--- src/rtl/arbitro_soc_eoc_if.sv ---
// Handshake bus between the two-requester arbiter, its requesters and the shared producer.
interface arbitro_soc_eoc_if #(parameter int W = 8);
   logic         req0;
   logic         req1;
   logic         ack0;
   logic         ack1;
   logic [W-1:0] dato;
   logic         soc;
   logic         eoc;
   logic [W-1:0] numero;
   logic         err;

   modport slave (
      input  req0, req1, eoc, numero,
      output ack0, ack1, dato, soc, err
   );

   modport master (
      output req0, req1, eoc, numero,
      input  ack0, ack1, dato, soc, err
   );
endinterface

--- src/rtl/arbitro_soc_eoc.sv ---
// Round-robin arbiter granting two four-phase requesters access to one soc/eoc producer.
// Optional watchdog abort of stalled producer cycles is enabled by defining ARB_TIMEOUT_EN.
module arbitro_soc_eoc #(
   parameter int W   = 8,
   parameter int TMO = 200
) (
   input  logic              clock,
   input  logic              reset_,
   arbitro_soc_eoc_if.slave  bus
);

   typedef enum logic [1:0] {
      S0 = 2'd0,
      S1 = 2'd1,
      S2 = 2'd2,
      S3 = 2'd3
   } state_t;

   state_t         r_star;
   logic           r_gnt;
   logic           r_last;
   logic           r_soc;
   logic           r_ack0;
   logic           r_ack1;
   logic           r_err;
   logic [W-1:0]   r_dato;

   logic           w_any;
   logic           w_win;
   logic           w_req_gnt;
   logic           w_tmo;

   assign w_any     = bus.req0 | bus.req1;
   // On a tie the requester that was not served last wins.
   assign w_win     = (bus.req0 & bus.req1) ? ~r_last : bus.req1;
   assign w_req_gnt = r_gnt ? bus.req1 : bus.req0;

`ifdef ARB_TIMEOUT_EN
   localparam int CW = $clog2(TMO + 1);

   logic [CW-1:0]  r_cnt;

   // The abort fires on the edge that would bring the counter to TMO.
   assign w_tmo = ((r_star == S1) || (r_star == S2)) && (r_cnt == CW'(TMO - 1));

   // Watchdog counter: cleared while idle, counts every edge spent waiting on the producer.
   always_ff @(posedge clock or negedge reset_) begin
      if (!reset_) begin
         r_cnt <= '0;
      end else if (r_star == S0) begin
         r_cnt <= '0;
      end else if ((r_star == S1) || (r_star == S2)) begin
         r_cnt <= r_cnt + 1'b1;
      end else begin
         r_cnt <= r_cnt;
      end
   end
`else
   wire [31:0] w_unused_tmo = 32'(TMO);

   assign w_tmo = 1'b0;
`endif

   // Arbitration and producer handshake state machine with registered outputs.
   always_ff @(posedge clock or negedge reset_) begin
      if (!reset_) begin
         r_star <= S0;
         r_gnt  <= 1'b0;
         r_last <= 1'b1;
         r_soc  <= 1'b0;
         r_ack0 <= 1'b0;
         r_ack1 <= 1'b0;
         r_err  <= 1'b0;
         r_dato <= '0;
      end else begin
         case (r_star)
            S0: begin
               if (w_any) begin
                  r_gnt  <= w_win;
                  r_soc  <= 1'b1;
                  r_star <= S1;
               end else begin
                  r_soc  <= 1'b0;
               end
            end
            S1: begin
               if (w_tmo) begin
                  r_soc  <= 1'b0;
                  r_err  <= 1'b1;
                  if (r_gnt) r_ack1 <= 1'b1;
                  else       r_ack0 <= 1'b1;
                  r_star <= S3;
               end else if (!bus.eoc) begin
                  r_soc  <= 1'b0;
                  r_star <= S2;
               end
            end
            S2: begin
               if (w_tmo) begin
                  r_soc  <= 1'b0;
                  r_err  <= 1'b1;
                  if (r_gnt) r_ack1 <= 1'b1;
                  else       r_ack0 <= 1'b1;
                  r_star <= S3;
               end else if (bus.eoc) begin
                  r_dato <= bus.numero;
                  if (r_gnt) r_ack1 <= 1'b1;
                  else       r_ack0 <= 1'b1;
                  r_star <= S3;
               end
            end
            S3: begin
               // A request dropped early still lands here and leaves after one edge.
               if (!w_req_gnt) begin
                  r_ack0 <= 1'b0;
                  r_ack1 <= 1'b0;
                  r_err  <= 1'b0;
                  r_last <= r_gnt;
                  r_star <= S0;
               end
            end
            default: begin
               r_star <= S0;
            end
         endcase
      end
   end

   assign bus.ack0 = r_ack0;
   assign bus.ack1 = r_ack1;
   assign bus.soc  = r_soc;
   assign bus.err  = r_err;
   assign bus.dato = r_dato;

endmodule

--- src/flat_wrapper.sv ---
// flat-port wrapper written by rule: the top's interface ports become plain ports
module arbitro_soc_eoc_flat 
#(
   parameter int W   = 8,
   parameter int TMO = 200
)
  (clock, reset_, bus_req0, bus_req1, bus_eoc, bus_numero, bus_ack0, bus_ack1, bus_dato, bus_soc, bus_err);
  arbitro_soc_eoc_if #(.W(W)) bus_i ();
  input  logic clock;
  input  logic reset_;
  input wire logic [$bits(bus_i.req0)-1:0] bus_req0;
  input wire logic [$bits(bus_i.req1)-1:0] bus_req1;
  input wire logic [$bits(bus_i.eoc)-1:0] bus_eoc;
  input wire logic [$bits(bus_i.numero)-1:0] bus_numero;
  output wire logic [$bits(bus_i.ack0)-1:0] bus_ack0;
  output wire logic [$bits(bus_i.ack1)-1:0] bus_ack1;
  output wire logic [$bits(bus_i.dato)-1:0] bus_dato;
  output wire logic [$bits(bus_i.soc)-1:0] bus_soc;
  output wire logic [$bits(bus_i.err)-1:0] bus_err;
  assign bus_i.req0 = bus_req0;
  assign bus_i.req1 = bus_req1;
  assign bus_i.eoc = bus_eoc;
  assign bus_i.numero = bus_numero;
  assign bus_ack0 = bus_i.ack0;
  assign bus_ack1 = bus_i.ack1;
  assign bus_dato = bus_i.dato;
  assign bus_soc = bus_i.soc;
  assign bus_err = bus_i.err;
  arbitro_soc_eoc #(.W(W), .TMO(TMO)) u_core (.clock(clock), .reset_(reset_), .bus(bus_i));
endmodule
--- config.mk ---
export PLATFORM = asap7
export DESIGN_NAME = arbitro_soc_eoc_flat
export DESIGN_NICKNAME = d
export VERILOG_FILES = /design/src/rtl/arbitro_soc_eoc_if.sv /design/src/rtl/arbitro_soc_eoc.sv /design/src/flat_wrapper.sv
export SDC_FILE = /design/constraint.sdc
export NUM_CORES = 1
export LEC_CHECK = 0
export BUFFER_PORTS_ARGS = -buffer_cell BUFx2_ASAP7_75t_R
export CORE_AREA = 1.5 1.5 6.7 6.9
export CORNER = BC
export DETAILED_ROUTE_END_ITERATION = 8
export DIE_AREA = 0 0 8.2 8.4
export GPL_ROUTABILITY_DRIVEN = 0
export PLACE_DENSITY_LB_ADDON = 0.2
export SYNTH_ARGS = -nofsm -noshare
export SYNTH_HDL_FRONTEND = slang
export SYNTH_SLANG_ARGS = --single-unit
--- constraint.sdc ---
# times in ps, capacitances in fF
create_clock -name clock -period 180 [get_ports clock]
set_clock_uncertainty 15 [all_clocks]
set_input_delay 36 -clock clock [delete_from_list [all_inputs] [get_ports clock]]
set_output_delay 36 -clock clock [all_outputs]
set_load 2 [all_outputs]
## Word-level counts from Yosys, hierarchy flattened

Cells that the tools add are included.

- Word-level logic and storage cells: 47
- Output and inout port bits: 12
- Input port bits: 13
- Register bits after elaboration: 15

- Reduce and logical (&&, ||, !) cells: 10
- Multiplexer cells: 17
- Equal/unequal tests: 9
- Bitwise logic cells: 4

Operator list:

| cell | count |
|---|---|
| $reduce_and 4->1 | 3 |
| $mux 1 | 9 |
| $mux 2 | 4 |
| $ne 2x2->1 const B | 4 |
| $pmux 2 s4 | 1 |
| $reduce_and 2->1 | 4 |
| $pmux 1 s2 | 3 |
| $eq 2x2->1 const B | 2 |
| $ne 2x1->1 const B | 2 |
| $reduce_bool 2->1 | 2 |
| $eq 2x1->1 const B | 1 |
| $logic_not 2->1 | 1 |
| $not 1->1 | 2 |
| $and 1x1->1 | 1 |
| $or 1x1->1 | 1 |

## Logic depth before layout (Yosys ltp)

Gate-level depths: netlist of the first run.

- Depth after elaboration: 3
- Gate-level depth with buffers: 5
- Mapped depth without buffers: 3

## Least setup slack after synthesis of the first run

Ideal clock, no wire load.

- Kind: register to register
- From: register u_core.r_star[0]
- To: register u_core.r_dato[0] (netlist: u_core.bus.dato[0])
- Stages on the path, launching flop included: 6
- Path buffers: 2
- Data arrival time: 111.3 ps
- Clock period less this slack: 140.9 ps
- Path slack: 39.1 ps
- Cells stage by stage: DFFASRHQNx1 -> BUFx6f -> NAND2x2 -> BUFx6f -> OR3x1 -> OA21x2

- Cells in the longest elaborated chain, start to end: 2

Ends and longest elaborated chain:

| item | RTL line | RTL |
|---|---|---|
| start, declared | arbitro_soc_eoc.sv:19 | `state_t r_star;` |
| start signal, assigned | arbitro_soc_eoc.sv:67 | `r_star <= S0;` |
| start signal, assigned | arbitro_soc_eoc.sv:81 | `r_star <= S1;` |
| start signal, assigned | arbitro_soc_eoc.sv:92 | `r_star <= S3;` |
| $eq 2x2->1 | arbitro_soc_eoc.sv:76 | `case (r_star)` |
| $reduce_and 2->1 (no line) | - |  |
| end signal, assigned | arbitro_soc_eoc.sv:106 | `r_dato <= bus.numero;` |
| end, declared | arbitro_soc_eoc.sv:26 | `logic [W-1:0] r_dato;` |

Every way passes these cells.
A chain may end at the register's enable or synchronous reset.

## Worst setup path after layout of the first run

- From: register u_core.r_ack1 (netlist: u_core.bus.ack1)
- To: output bus_ack1

RTL lines:

| item | RTL line | RTL |
|---|---|---|
| start, declared | arbitro_soc_eoc.sv:24 | `logic r_ack1;` |
| start signal, assigned | arbitro_soc_eoc.sv:72 | `r_ack1 <= 1'b0;` |
| start signal, assigned | arbitro_soc_eoc.sv:90 | `if (r_gnt) r_ack1 <= 1'b1;` |
| start signal, assigned | arbitro_soc_eoc.sv:102 | `if (r_gnt) r_ack1 <= 1'b1;` |
| end, declared | flat_wrapper.sv:16 | `output wire logic [$bits(bus_i.ack1)-1:0] bus_ack1;` |

No word-level cell between the ends.

==> results of run 1 <==
[layout by cell type (no fill, tap or decap), drive strengths merged]
| cell type | netlist | layout |
|---|---|---|
| TIEHI | 1 | 15 |
| OR3 | 10 | 10 |
| NAND2 | 2 | 2 |
| BUF | 6 | 30 |
| OAI21 | 4 | 4 |
| OA211 | 3 | 3 |
| INV | 16 | 16 |
| OR2 | 1 | 1 |
| AOI22 | 1 | 1 |
| OA21 | 10 | 10 |
| TIELO | 1 | 1 |
| DFFASRHQN | 15 | 15 |
| AO21 | 3 | 3 |
| AND3 | 1 | 1 |
| AOI211 | 1 | 1 |
| AO32 | 1 | 1 |
| NOR2 | 4 | 4 |
[sequential cells by signal, summed over array words and instances (netlist names)]
name,cells
u_core.r_gnt,1
u_core.bus.ack0,1
u_core.r_last,1
u_core.bus.ack1,1
u_core.bus.dato,8
u_core.bus.soc,1
u_core.r_star,2
[layer usage]
layer / wire [um] / track usage, %
M2: 84 / 8.58
M7: 0 / 0
M5: 11 / 1.54
M3: 92 / 7.37
M4: 17 / 1.66
M6: 0 / 0
[through the flow]
stage,setup WS [ps],cells,hold WS [ps]
2_1_floorplan,39.1,94,-4.79
3_3_place_gp,30.0,151,23.1
3_5_place_dp,28.0,151,23.2
4_1_cts,21.9,156,4.39
5_1_grt,18.6,156,3.26
6_report,23.0,156,2.99
[cell usage after synthesis (all sizes together)]
cell type  instances
AO21               3
OAI21              4
BUF                6
NOR2               4
OR3               10
TIELO              1
OA21              10
NAND2              2
TIEHI              1
INV               16
DFFASRHQN         15
OR2                1
AND3               1
AO32               1
AOI211             1
AOI22              1
OA211              3
[timing repair]
| action | in CTS | in global routing |
|---|---|---|
| hold buffers | 1 | 0 |
| setup endpoints to repair | 0 | 0 |
| endpoints found under the hold margin | 15 | 0 |
[area by class of cell]
cell class,count,area (um2)
fill,160,11.9
sequential,15,5.69
multi-input combinational,41,4.29
timing repair buffer,26,1.92
tap,38,1.11
inverter,16,0.700
tie,16,0.700
clock buffer,4,0.292
[kinds of logic after synthesis]
family / count (synthesis) / share of synthesized area [%]
AO/OA/AOI/OAI: 23 / 22.0
buffers and inverters: 22 / 12.8
flip-flops: 15 / 49.3
other: 2 / 0.759
AND/OR/NAND/NOR: 18 / 15.2
[report_power, final]
part           switching [mW]  internal, mW
sequential             0.0404         0.217
combinational           0.176         0.169
clock                  0.0397        0.0297
[how the worst max path moves through the flow]
stage	slack [ps]	startpoint	cells after the start	endpoint
after global routing	19	u_core.bus.ack1$_DFFE_PN0P_	2	bus_ack1
after global placement	30	u_core.r_star[0]$_DFFE_PN0P_	4	u_core.r_star[0]$_DFFE_PN0P_
final	23	u_core.bus.ack1$_DFFE_PN0P_	2	bus_ack1
after floorplan	39	u_core.r_star[0]$_DFFE_PN0P_	5	u_core.bus.dato[0]$_DFFE_PN0P_
after detailed placement	28	u_core.r_star[0]$_DFFE_PN0P_	4	u_core.r_star[0]$_DFFE_PN0P_
after CTS	22	u_core.bus.ack1$_DFFE_PN0P_	2	bus_ack1
==> results.json, run 1 <==
{
  "overflow": 0,
  "power.total_mw": 0.671,
  "first_global_vias": 774,
  "post_cts_resized": 0,
  "cts_num_sinks": 15,
  "cts_setup_buffers": 0,
  "cp-start-kind": "flip-flop",
  "die_y_um": 8.40,
  "cpMaxStageDelayCell": "DFFASRHQNx1",
  "status": "complete, no violations",
  "cts_tree": "done",
  "synth_top_area_share_pct": 49.3,
  "nets": 132,
  "maxCapViolCount": 0,
  "drc": 0,
  "cp_top_family": "flip-flops",
  "crit_path_end_kind": "output pin",
  "syn_avg_cell_area_um2": 0.144,
  "antenna_cells": 0,
  "vias": 803,
  "yosysTopAreaCell": "DFFASRHQNx1",
  "clock_latency_ps": 31,
  "slew_headroom_pct": 83.9,
  "drive_gt1_share_pct": 40.7,
  "cts_root_buf": "BUFx2",
  "cp_max_fo": 3,
  "area_delta_synth_final_pct": 27.4,
  "max_stage_delay_ps": 50,
  "rr_worst_depth": 4,
  "reg2reg_to": "u_core.r_star[0]$_DFFE_PN0P_",
  "avgRoutedWirePerCell_um": 1.32,
  "path_class": "flip-flop to output pin",
  "cts_htree_levels": 1,
  "firstDrtPassIters": 2,
  "synth_cells": 80,
  "ys_seq_area_share_pct": 49.3,
  "peakVddDrop_v": 0.0180,
  "ioPinCount": 25,
  "fp-row-count": 19,
  "path_cells": "INVx1 > BUFx2",
  "synth_area_um2": 11.5,
  "clock_path_buffers": 2,
  "synth-seq-cells": 15,
  "cts_made_buffers": 3,
  "tns_ps": 0,
  "placed_area_um2": 14.3,
  "postRouteAntennaNets": 0,
  "finalSetupViolations": 0,
  "drt_iter0_drc": 1,
  "grt_pass1_wl_um": 351,
  "core-area_um2": 26.6,
  "final_core_util_pct": 55.3,
  "regToRegStartpoint": "u_core.r_star[0]$_DFFE_PN0P_",
  "reg2reg_setup_slack_ps": 27,
  "grt_max_degree": 19,
  "power.leakage_nw": 6.35,
  "die_area_um2": 68.9,
  "hpwlAfterDp_um": 165,
  "port_buffers": 23,
  "fin_crit_ps": 157,
  "synth_cell_types": 24,
  "grt.total_usage_pct": 3.90,
  "drt-vias-per-instance": 5.15,
  "finalInstanceArea_um2": 14.7,
  "yosysWarnings": 1,
  "arrival_ps": 106,
  "critPathRequiredTime_ps": 129,
  "rsz0062_at_grt": "false",
  "initial_core_util_pct": 43.4,
  "fp.dieW_um": 8.20,
  "p_per_area_nw_per_um2": 45700,
  "fmax_mhz": 6370,
  "timing.final.crit_share_pct": 87.2,
  "tightestPinTransition_ps": 51.5,
  "routed_wl_um": 206,
  "path_buf_inv": 2,
  "drv_slew": 0,
  "hp-class": "primary input to asynchronous set/reset pin",
  "clk_pin_slew_ps": 20,
  "synthTopCellsByArea": "DFFASRHQNx1 (49%), OA21x2 (8.8%), INVx1 (6.1%)",
  "hold_violations": 0
}
(Power assumes the default switching activity.)
==> run 2, diff against run 1 <==
--- a/config.mk
+++ b/config.mk
@@ -12,6 +12,8 @@
 export DIE_AREA = 0 0 8.2 8.4
 export GPL_ROUTABILITY_DRIVEN = 0
 export PLACE_DENSITY_LB_ADDON = 0.2
+export RECOVER_POWER = 100
+export REMOVE_ABC_BUFFERS = 1
 export SYNTH_ARGS = -nofsm -noshare
 export SYNTH_HDL_FRONTEND = slang
 export SYNTH_SLANG_ARGS = --single-unit
==> run 2 against run 1 <==
  * Clock power rose by 47%
  * First-iteration DRC count rose to 20 times the previous value
  * Largest cell class unchanged
  * Die area did not move
  * Hold slack got worse by 1.6 ps
  * Routed wire length rose by 4.9%
  * Maximum frequency fell by 3.7%
==> results.json, run 2 (synthesis gave the netlist of run 1 again) <==
{
  "hp-class": "primary input to asynchronous set/reset pin",
  "postRouteAntennaNets": 0,
  "antenna_cells": 0,
  "area_delta_synth_final_pct": 28.2,
  "drt-vias-per-instance": 5.19,
  "cp_top_family": "flip-flops",
  "status": "complete, no violations",
  "ctsHoldBuffers": 1,
  "cp_max_fo": 18,
  "maxCapViolCount": 0,
  "power.leakage_nw": 6.48,
  "dp_cells": 151,
  "cts_tree": "done",
  "cp-start-kind": "flip-flop",
  "hold_violations": 0,
  "avgRoutedWirePerCell_um": 1.38,
  "grt_max_degree": 19,
  "fp-row-count": 19,
  "fin_hold_ws_ps": 1.41,
  "grt_pass1_wl_um": 369,
  "critPathRequiredTime_ps": 185,
  "port_buffers": 23,
  "fp.dieW_um": 8.20,
  "peakVddDrop_v": 0.0161,
  "cts_num_sinks": 15,
  "path_buf_inv": 1,
  "nets": 132,
  "cts_made_buffers": 3,
  "stdcell_count": 156,
  "arrival_ps": 168,
  "power.total_mw": 0.701,
  "drive_gt1_share_pct": 39.8,
  "routed_wl_um": 216,
  "drt_iter0_drc": 20,
  "core-area_um2": 26.6,
  "layout_common_cells": "BUFx2 (28), INVx1 (16), DFFASRHQNx1 (15), TIEHIx1 (15), OA21x2 (10)",
  "initial_core_util_pct": 43.4,
  "grt.total_usage_pct": 4.29,
  "cpMaxStageDelayCell": "DFFASRHQNx1",
  "ioPinCount": 25,
  "path_class": "flip-flop to flip-flop",
  "overflow": 0,
  "cts_root_buf": "BUFx2",
  "tightestPinTransition_ps": 51.1,
  "clock_path_buffers": 2,
  "firstDrtPassIters": 2,
  "clk_pin_slew_ps": 21,
  "vias": 810,
  "fin_crit_ps": 163,
  "hpwlAfterDp_um": 172,
  "die_y_um": 8.40,
  "crit_path_end_kind": "flip-flop",
  "post_cts_resized": 0,
  "die_area_um2": 68.9,
  "drc": 0,
  "first_global_vias": 859,
  "timing.final.crit_share_pct": 90.6,
  "layout_commonest_cell": "BUFx2",
  "rsz0062_at_grt": "false",
  "clock_latency_ps": 32,
  "tns_ps": 0,
  "path_cells": "BUFx2 > NOR2x1 > OA21x2",
  "slew_headroom_pct": 84.0,
  "cts_setup_buffers": 0,
  "drv_slew": 0,
  "cts_htree_levels": 1,
  "largest_register_ffs": 8,
  "p_per_area_nw_per_um2": 47400,
  "finalSetupViolations": 0,
  "fmax_mhz": 6130,
  "max_stage_delay_ps": 47
}
-- run 2: metal layers --
layer | GRT usage, % | share of wire [%] | wire length, um | vias up
M7 | 0 | 0 | 0 | -
M6 | 0 | 0 | 0 | 0
M5 | 3.38 | 7.9 | 17 | 0
M4 | 1.42 | 6.9 | 15 | 15
M3 | 8.57 | 48 | 104 | 45
M2 | 7.79 | 37 | 79 | 434
M1 | - | - | - | 316
-- run 2: power breakdown --
group | total (mW) | switching, mW | internal [mW]
Sequential | 0.257 | 0.0402 | 0.217
Combinational | 0.342 | 0.176 | 0.167
Clock | 0.102 | 0.0423 | 0.0599
-- run 2: stage by stage --
step | instance area [um2] | setup WS [ps] | utilization, %
floorplan | 11.4 | 3.56 | -
global placement | 14.3 | 30.3 | 53.9
detailed placement | 14.3 | 27.0 | 53.9
CTS | 14.9 | 21.1 | 55.9
global route | 14.8 | 11.2 | 55.6
finish | 14.8 | 16.9 | 55.6
-- run 2: worst reg2reg max path: stages, from the launching register on --
cell	delay, ps
DFFASRHQNx1	47
BUFx2	35
NOR2x1	31
OA21x2	23
-- run 2: layout make-up --
class                           count  area, um2
Clock buffer                        4      0.452
Fill cell                         168       11.8
Inverter                           16      0.700
Multi-Input combinational cell     41       4.23
Sequential cell                    15       5.69
Tap cell                           38       1.11
Tie cell                           16      0.700
Timing Repair Buffer               26       1.91
-- run 2: path summary, 6_finish.rpt --
| check | end | start | depth (start not counted) | slack (ps) |
|---|---|---|---|---|
| max reg2reg | u_core.bus.dato[2]$_DFFE_PN0P_ | u_core.r_star[1]$_DFFE_PN0P_ | 3 | 17 |
| max in group asynchronous | u_core.r_last$_DFFE_PN1P_ | reset_ | 2 | 119 |
| min | u_core.bus.dato[2]$_DFFE_PN0P_ | reset_ | 2 | 1 |
| min reg2reg | u_core.bus.ack0$_DFFE_PN0P_ | u_core.bus.ack0$_DFFE_PN0P_ | 1 | 23 |
| min in group clock | u_core.r_gnt$_DFFE_PN0P_ | bus_req1 | 2 | 3 |
| max | u_core.bus.dato[2]$_DFFE_PN0P_ | u_core.r_star[1]$_DFFE_PN0P_ | 3 | 17 |
==> run 3, diff against run 2 <==
--- a/config.mk
+++ b/config.mk
@@ -11,6 +11,7 @@
 export DETAILED_ROUTE_END_ITERATION = 8
 export DIE_AREA = 0 0 8.2 8.4
 export GPL_ROUTABILITY_DRIVEN = 0
+export GPL_TIMING_DRIVEN = 0
 export PLACE_DENSITY_LB_ADDON = 0.2
 export RECOVER_POWER = 100
 export REMOVE_ABC_BUFFERS = 1
==> run 3 against run 2 <==
  * Clock-buffer cell count stayed put
  * Core utilization is 0.27 points higher
  * Sequential share of layout area is 0.19 points lower
  * Sequential power is 4% higher
  * Maximum frequency is 6.9% lower
  * Hold slack better by 0.85 ps
  * Cell count is 1.3% higher
  * Final area is 0.49% higher
  * Worst setup slack worse by 12 ps
  * Sequential cell count stayed put
  * Die area stayed put
  * Largest cell class unchanged
==> results.json, run 3 (synthesis gave the netlist of run 1 again) <==
{
  "status": "complete, no violations",
  "stdcell_count": 158,
  "regToRegStartpoint": "u_core.r_star[0]$_DFFE_PN0P_",
  "power_frac_clock_pct": 10.1,
  "firstDrtPassIters": 2,
  "maxCapViolCount": 0,
  "fp.dieW_um": 8.20,
  "hold_violations": 0,
  "avgRoutedWirePerCell_um": 1.32,
  "clk_pin_slew_ps": 20,
  "cts_htree_levels": 1,
  "arrival_ps": 181,
  "power.leakage_nw": 6.46,
  "post_cts_resized": 0,
  "drive_gt1_share_pct": 41.7,
  "drt_iter0_drc": 11,
  "port_buffers": 23,
  "overflow": 0,
  "core-area_um2": 26.6,
  "power.switching_mw": 0.259,
  "tightestPinTransition_ps": 68.7,
  "clock_latency_ps": 32,
  "cts_made_buffers": 3,
  "area_delta_synth_final_pct": 28.8,
  "ioPinCount": 25,
  "timing.final.crit_share_pct": 97.3,
  "highest_layer": "M5",
  "die_y_um": 8.40,
  "final_core_util_pct": 55.9,
  "p_per_area_nw_per_um2": 46000,
  "initial_core_util_pct": 43.4,
  "drt-vias-per-instance": 5.05,
  "m2Wirelength_um": 82,
  "layout_common_cells": "BUFx2 (29), INVx1 (16), DFFASRHQNx1 (15), TIEHIx1 (15), OA21x2 (10)",
  "first_global_vias": 792,
  "fmax_mhz": 5710,
  "cpMaxStageDelayCell": "DFFASRHQNx1",
  "largest_register_ffs": 8,
  "cp-start-kind": "flip-flop",
  "reg2reg_to": "u_core.bus.dato[1]$_DFFE_PN0P_",
  "antenna_cells": 0,
  "drc": 0,
  "grt_max_degree": 16,
  "routed-wl-m4_um": 18,
  "crit_path_end_kind": "flip-flop",
  "power_frac_seq_pct": 39.2,
  "vias": 798,
  "max_stage_delay_ps": 70,
  "m3WireLength_um": 92,
  "p_comb_share_pct": 50.6,
  "grt.total_usage_pct": 4.07,
  "routed_wl_um": 209,
  "rsz0062_at_grt": "false",
  "postRouteAntennaNets": 0,
  "fill_cells": 167,
  "critPathRequiredTime_ps": 186,
  "hpwlAfterDp_um": 156,
  "cts_root_buf": "BUFx2",
  "clock_path_buffers": 2,
  "fp-row-count": 19,
  "drv_slew": 0,
  "cts_tree": "done",
  "path_cells": "NAND2x2 > OR3x4 > OA21x2",
  "layout_commonest_cell": "BUFx2",
  "slew_headroom_pct": 78.5,
  "reg2reg_setup_slack_ps": 5,
  "grt_pass1_wl_um": 349,
  "hp-class": "primary input to asynchronous set/reset pin",
  "cp_max_fo": 11,
  "finalSetupViolations": 0,
  "die_area_um2": 68.9,
  "cts_num_sinks": 15,
  "peakVddDrop_v": 0.0138,
  "path_class": "flip-flop to flip-flop",
  "p_int_mw": 0.424,
  "nets": 134,
  "swShare_pct": 37.9,
  "fin_crit_ps": 175,
  "rr_worst_depth": 3,
  "dp_cells": 149
}
[run 3: cell types whose count changed in the layout (fill, tap and decap cells not counted), sizes merged]
cell	change
BUF	+2
[run 3: power by group through the flow]
| stage | sequential, mW | combinational (mW) | clock, mW |
|---|---|---|---|
| 2_1_floorplan | 0.286 | 0.228 | 0 |
| 3_3_place_gp | 0.294 | 0.301 | 0 |
| 3_5_place_dp | 0.295 | 0.303 | 0 |
| 4_1_cts | 0.268 | 0.351 | 0.0709 |
| 5_1_grt | 0.273 | 0.364 | 0.0748 |
| 6_report | 0.268 | 0.346 | 0.0691 |
[run 3: layout make-up]
type	instances	area, um2	share of cell area [%]
tie	16	0.700	4.71
timing repair buffer	28	2.08	14.0
tap	38	1.11	7.46
sequential	15	5.69	38.3
multi-input combinational	41	4.29	28.9
clock buffer	4	0.292	1.96
inverter	16	0.700	4.71
[run 3: worst max-delay path, delay by kind of cell, from the launching register on]
family | cells | cell delay, ps
AND/OR/NAND/NOR | 2 | 62
flip-flops | 1 | 70
AO/OA/AOI/OAI | 1 | 15
[run 3: repair_timing]
item | 4_1_cts | 5_1_grt
hold endpoints to repair | 15 | 0
endpoints found under the setup margin | 3 | 0
setup buffers | 4 | 0
hold buffers | 1 | 0
[run 3: worst max-delay path by stage]
stage                                            start                        endpoint  slack, ps
after detailed placement  u_core.r_star[1]$_DFFE_PN0P_     u_core.bus.ack1$_DFFE_PN0P_        -10
after CTS                 u_core.r_star[0]$_DFFE_PN0P_  u_core.bus.dato[1]$_DFFE_PN0P_          6
final                     u_core.r_star[0]$_DFFE_PN0P_  u_core.bus.dato[1]$_DFFE_PN0P_          5
after global routing      u_core.r_star[0]$_DFFE_PN0P_  u_core.bus.dato[1]$_DFFE_PN0P_          1
after floorplan           u_core.r_star[1]$_DFFE_PN0P_     u_core.bus.ack1$_DFFE_PN0P_          4
after global placement    u_core.r_star[1]$_DFFE_PN0P_     u_core.bus.ack1$_DFFE_PN0P_         -8
[run 3: stage by stage]
stage / area, um2 / setup slack (ps) / hold WS [ps] / setup TNS, ps / power (mW)
4_1_cts: 14.9 / 5.73 / 3.17 / 0 / 0.691
2_1_floorplan: 11.4 / 3.56 / -4.79 / 0 / 0.514
5_1_grt: 14.9 / 1.11 / 2.91 / 0 / 0.711
6_report: 14.9 / 4.87 / 2.26 / 0 / 0.683
3_3_place_gp: 14.2 / -8.06 / 23.2 / -19.2 / 0.595
3_5_place_dp: 14.2 / -10.2 / 23.7 / -25.4 / 0.598
[run 3: routing by layer]
| metal | vias up | track usage, % |
|---|---|---|
| M1 | 320 | - |
| M2 | 423 | 8.69 |
| M3 | 40 | 7.09 |
| M4 | 15 | 1.42 |
| M5 | 0 | 3.02 |
| M6 | 0 | 0 |
| M7 | - | 0 |
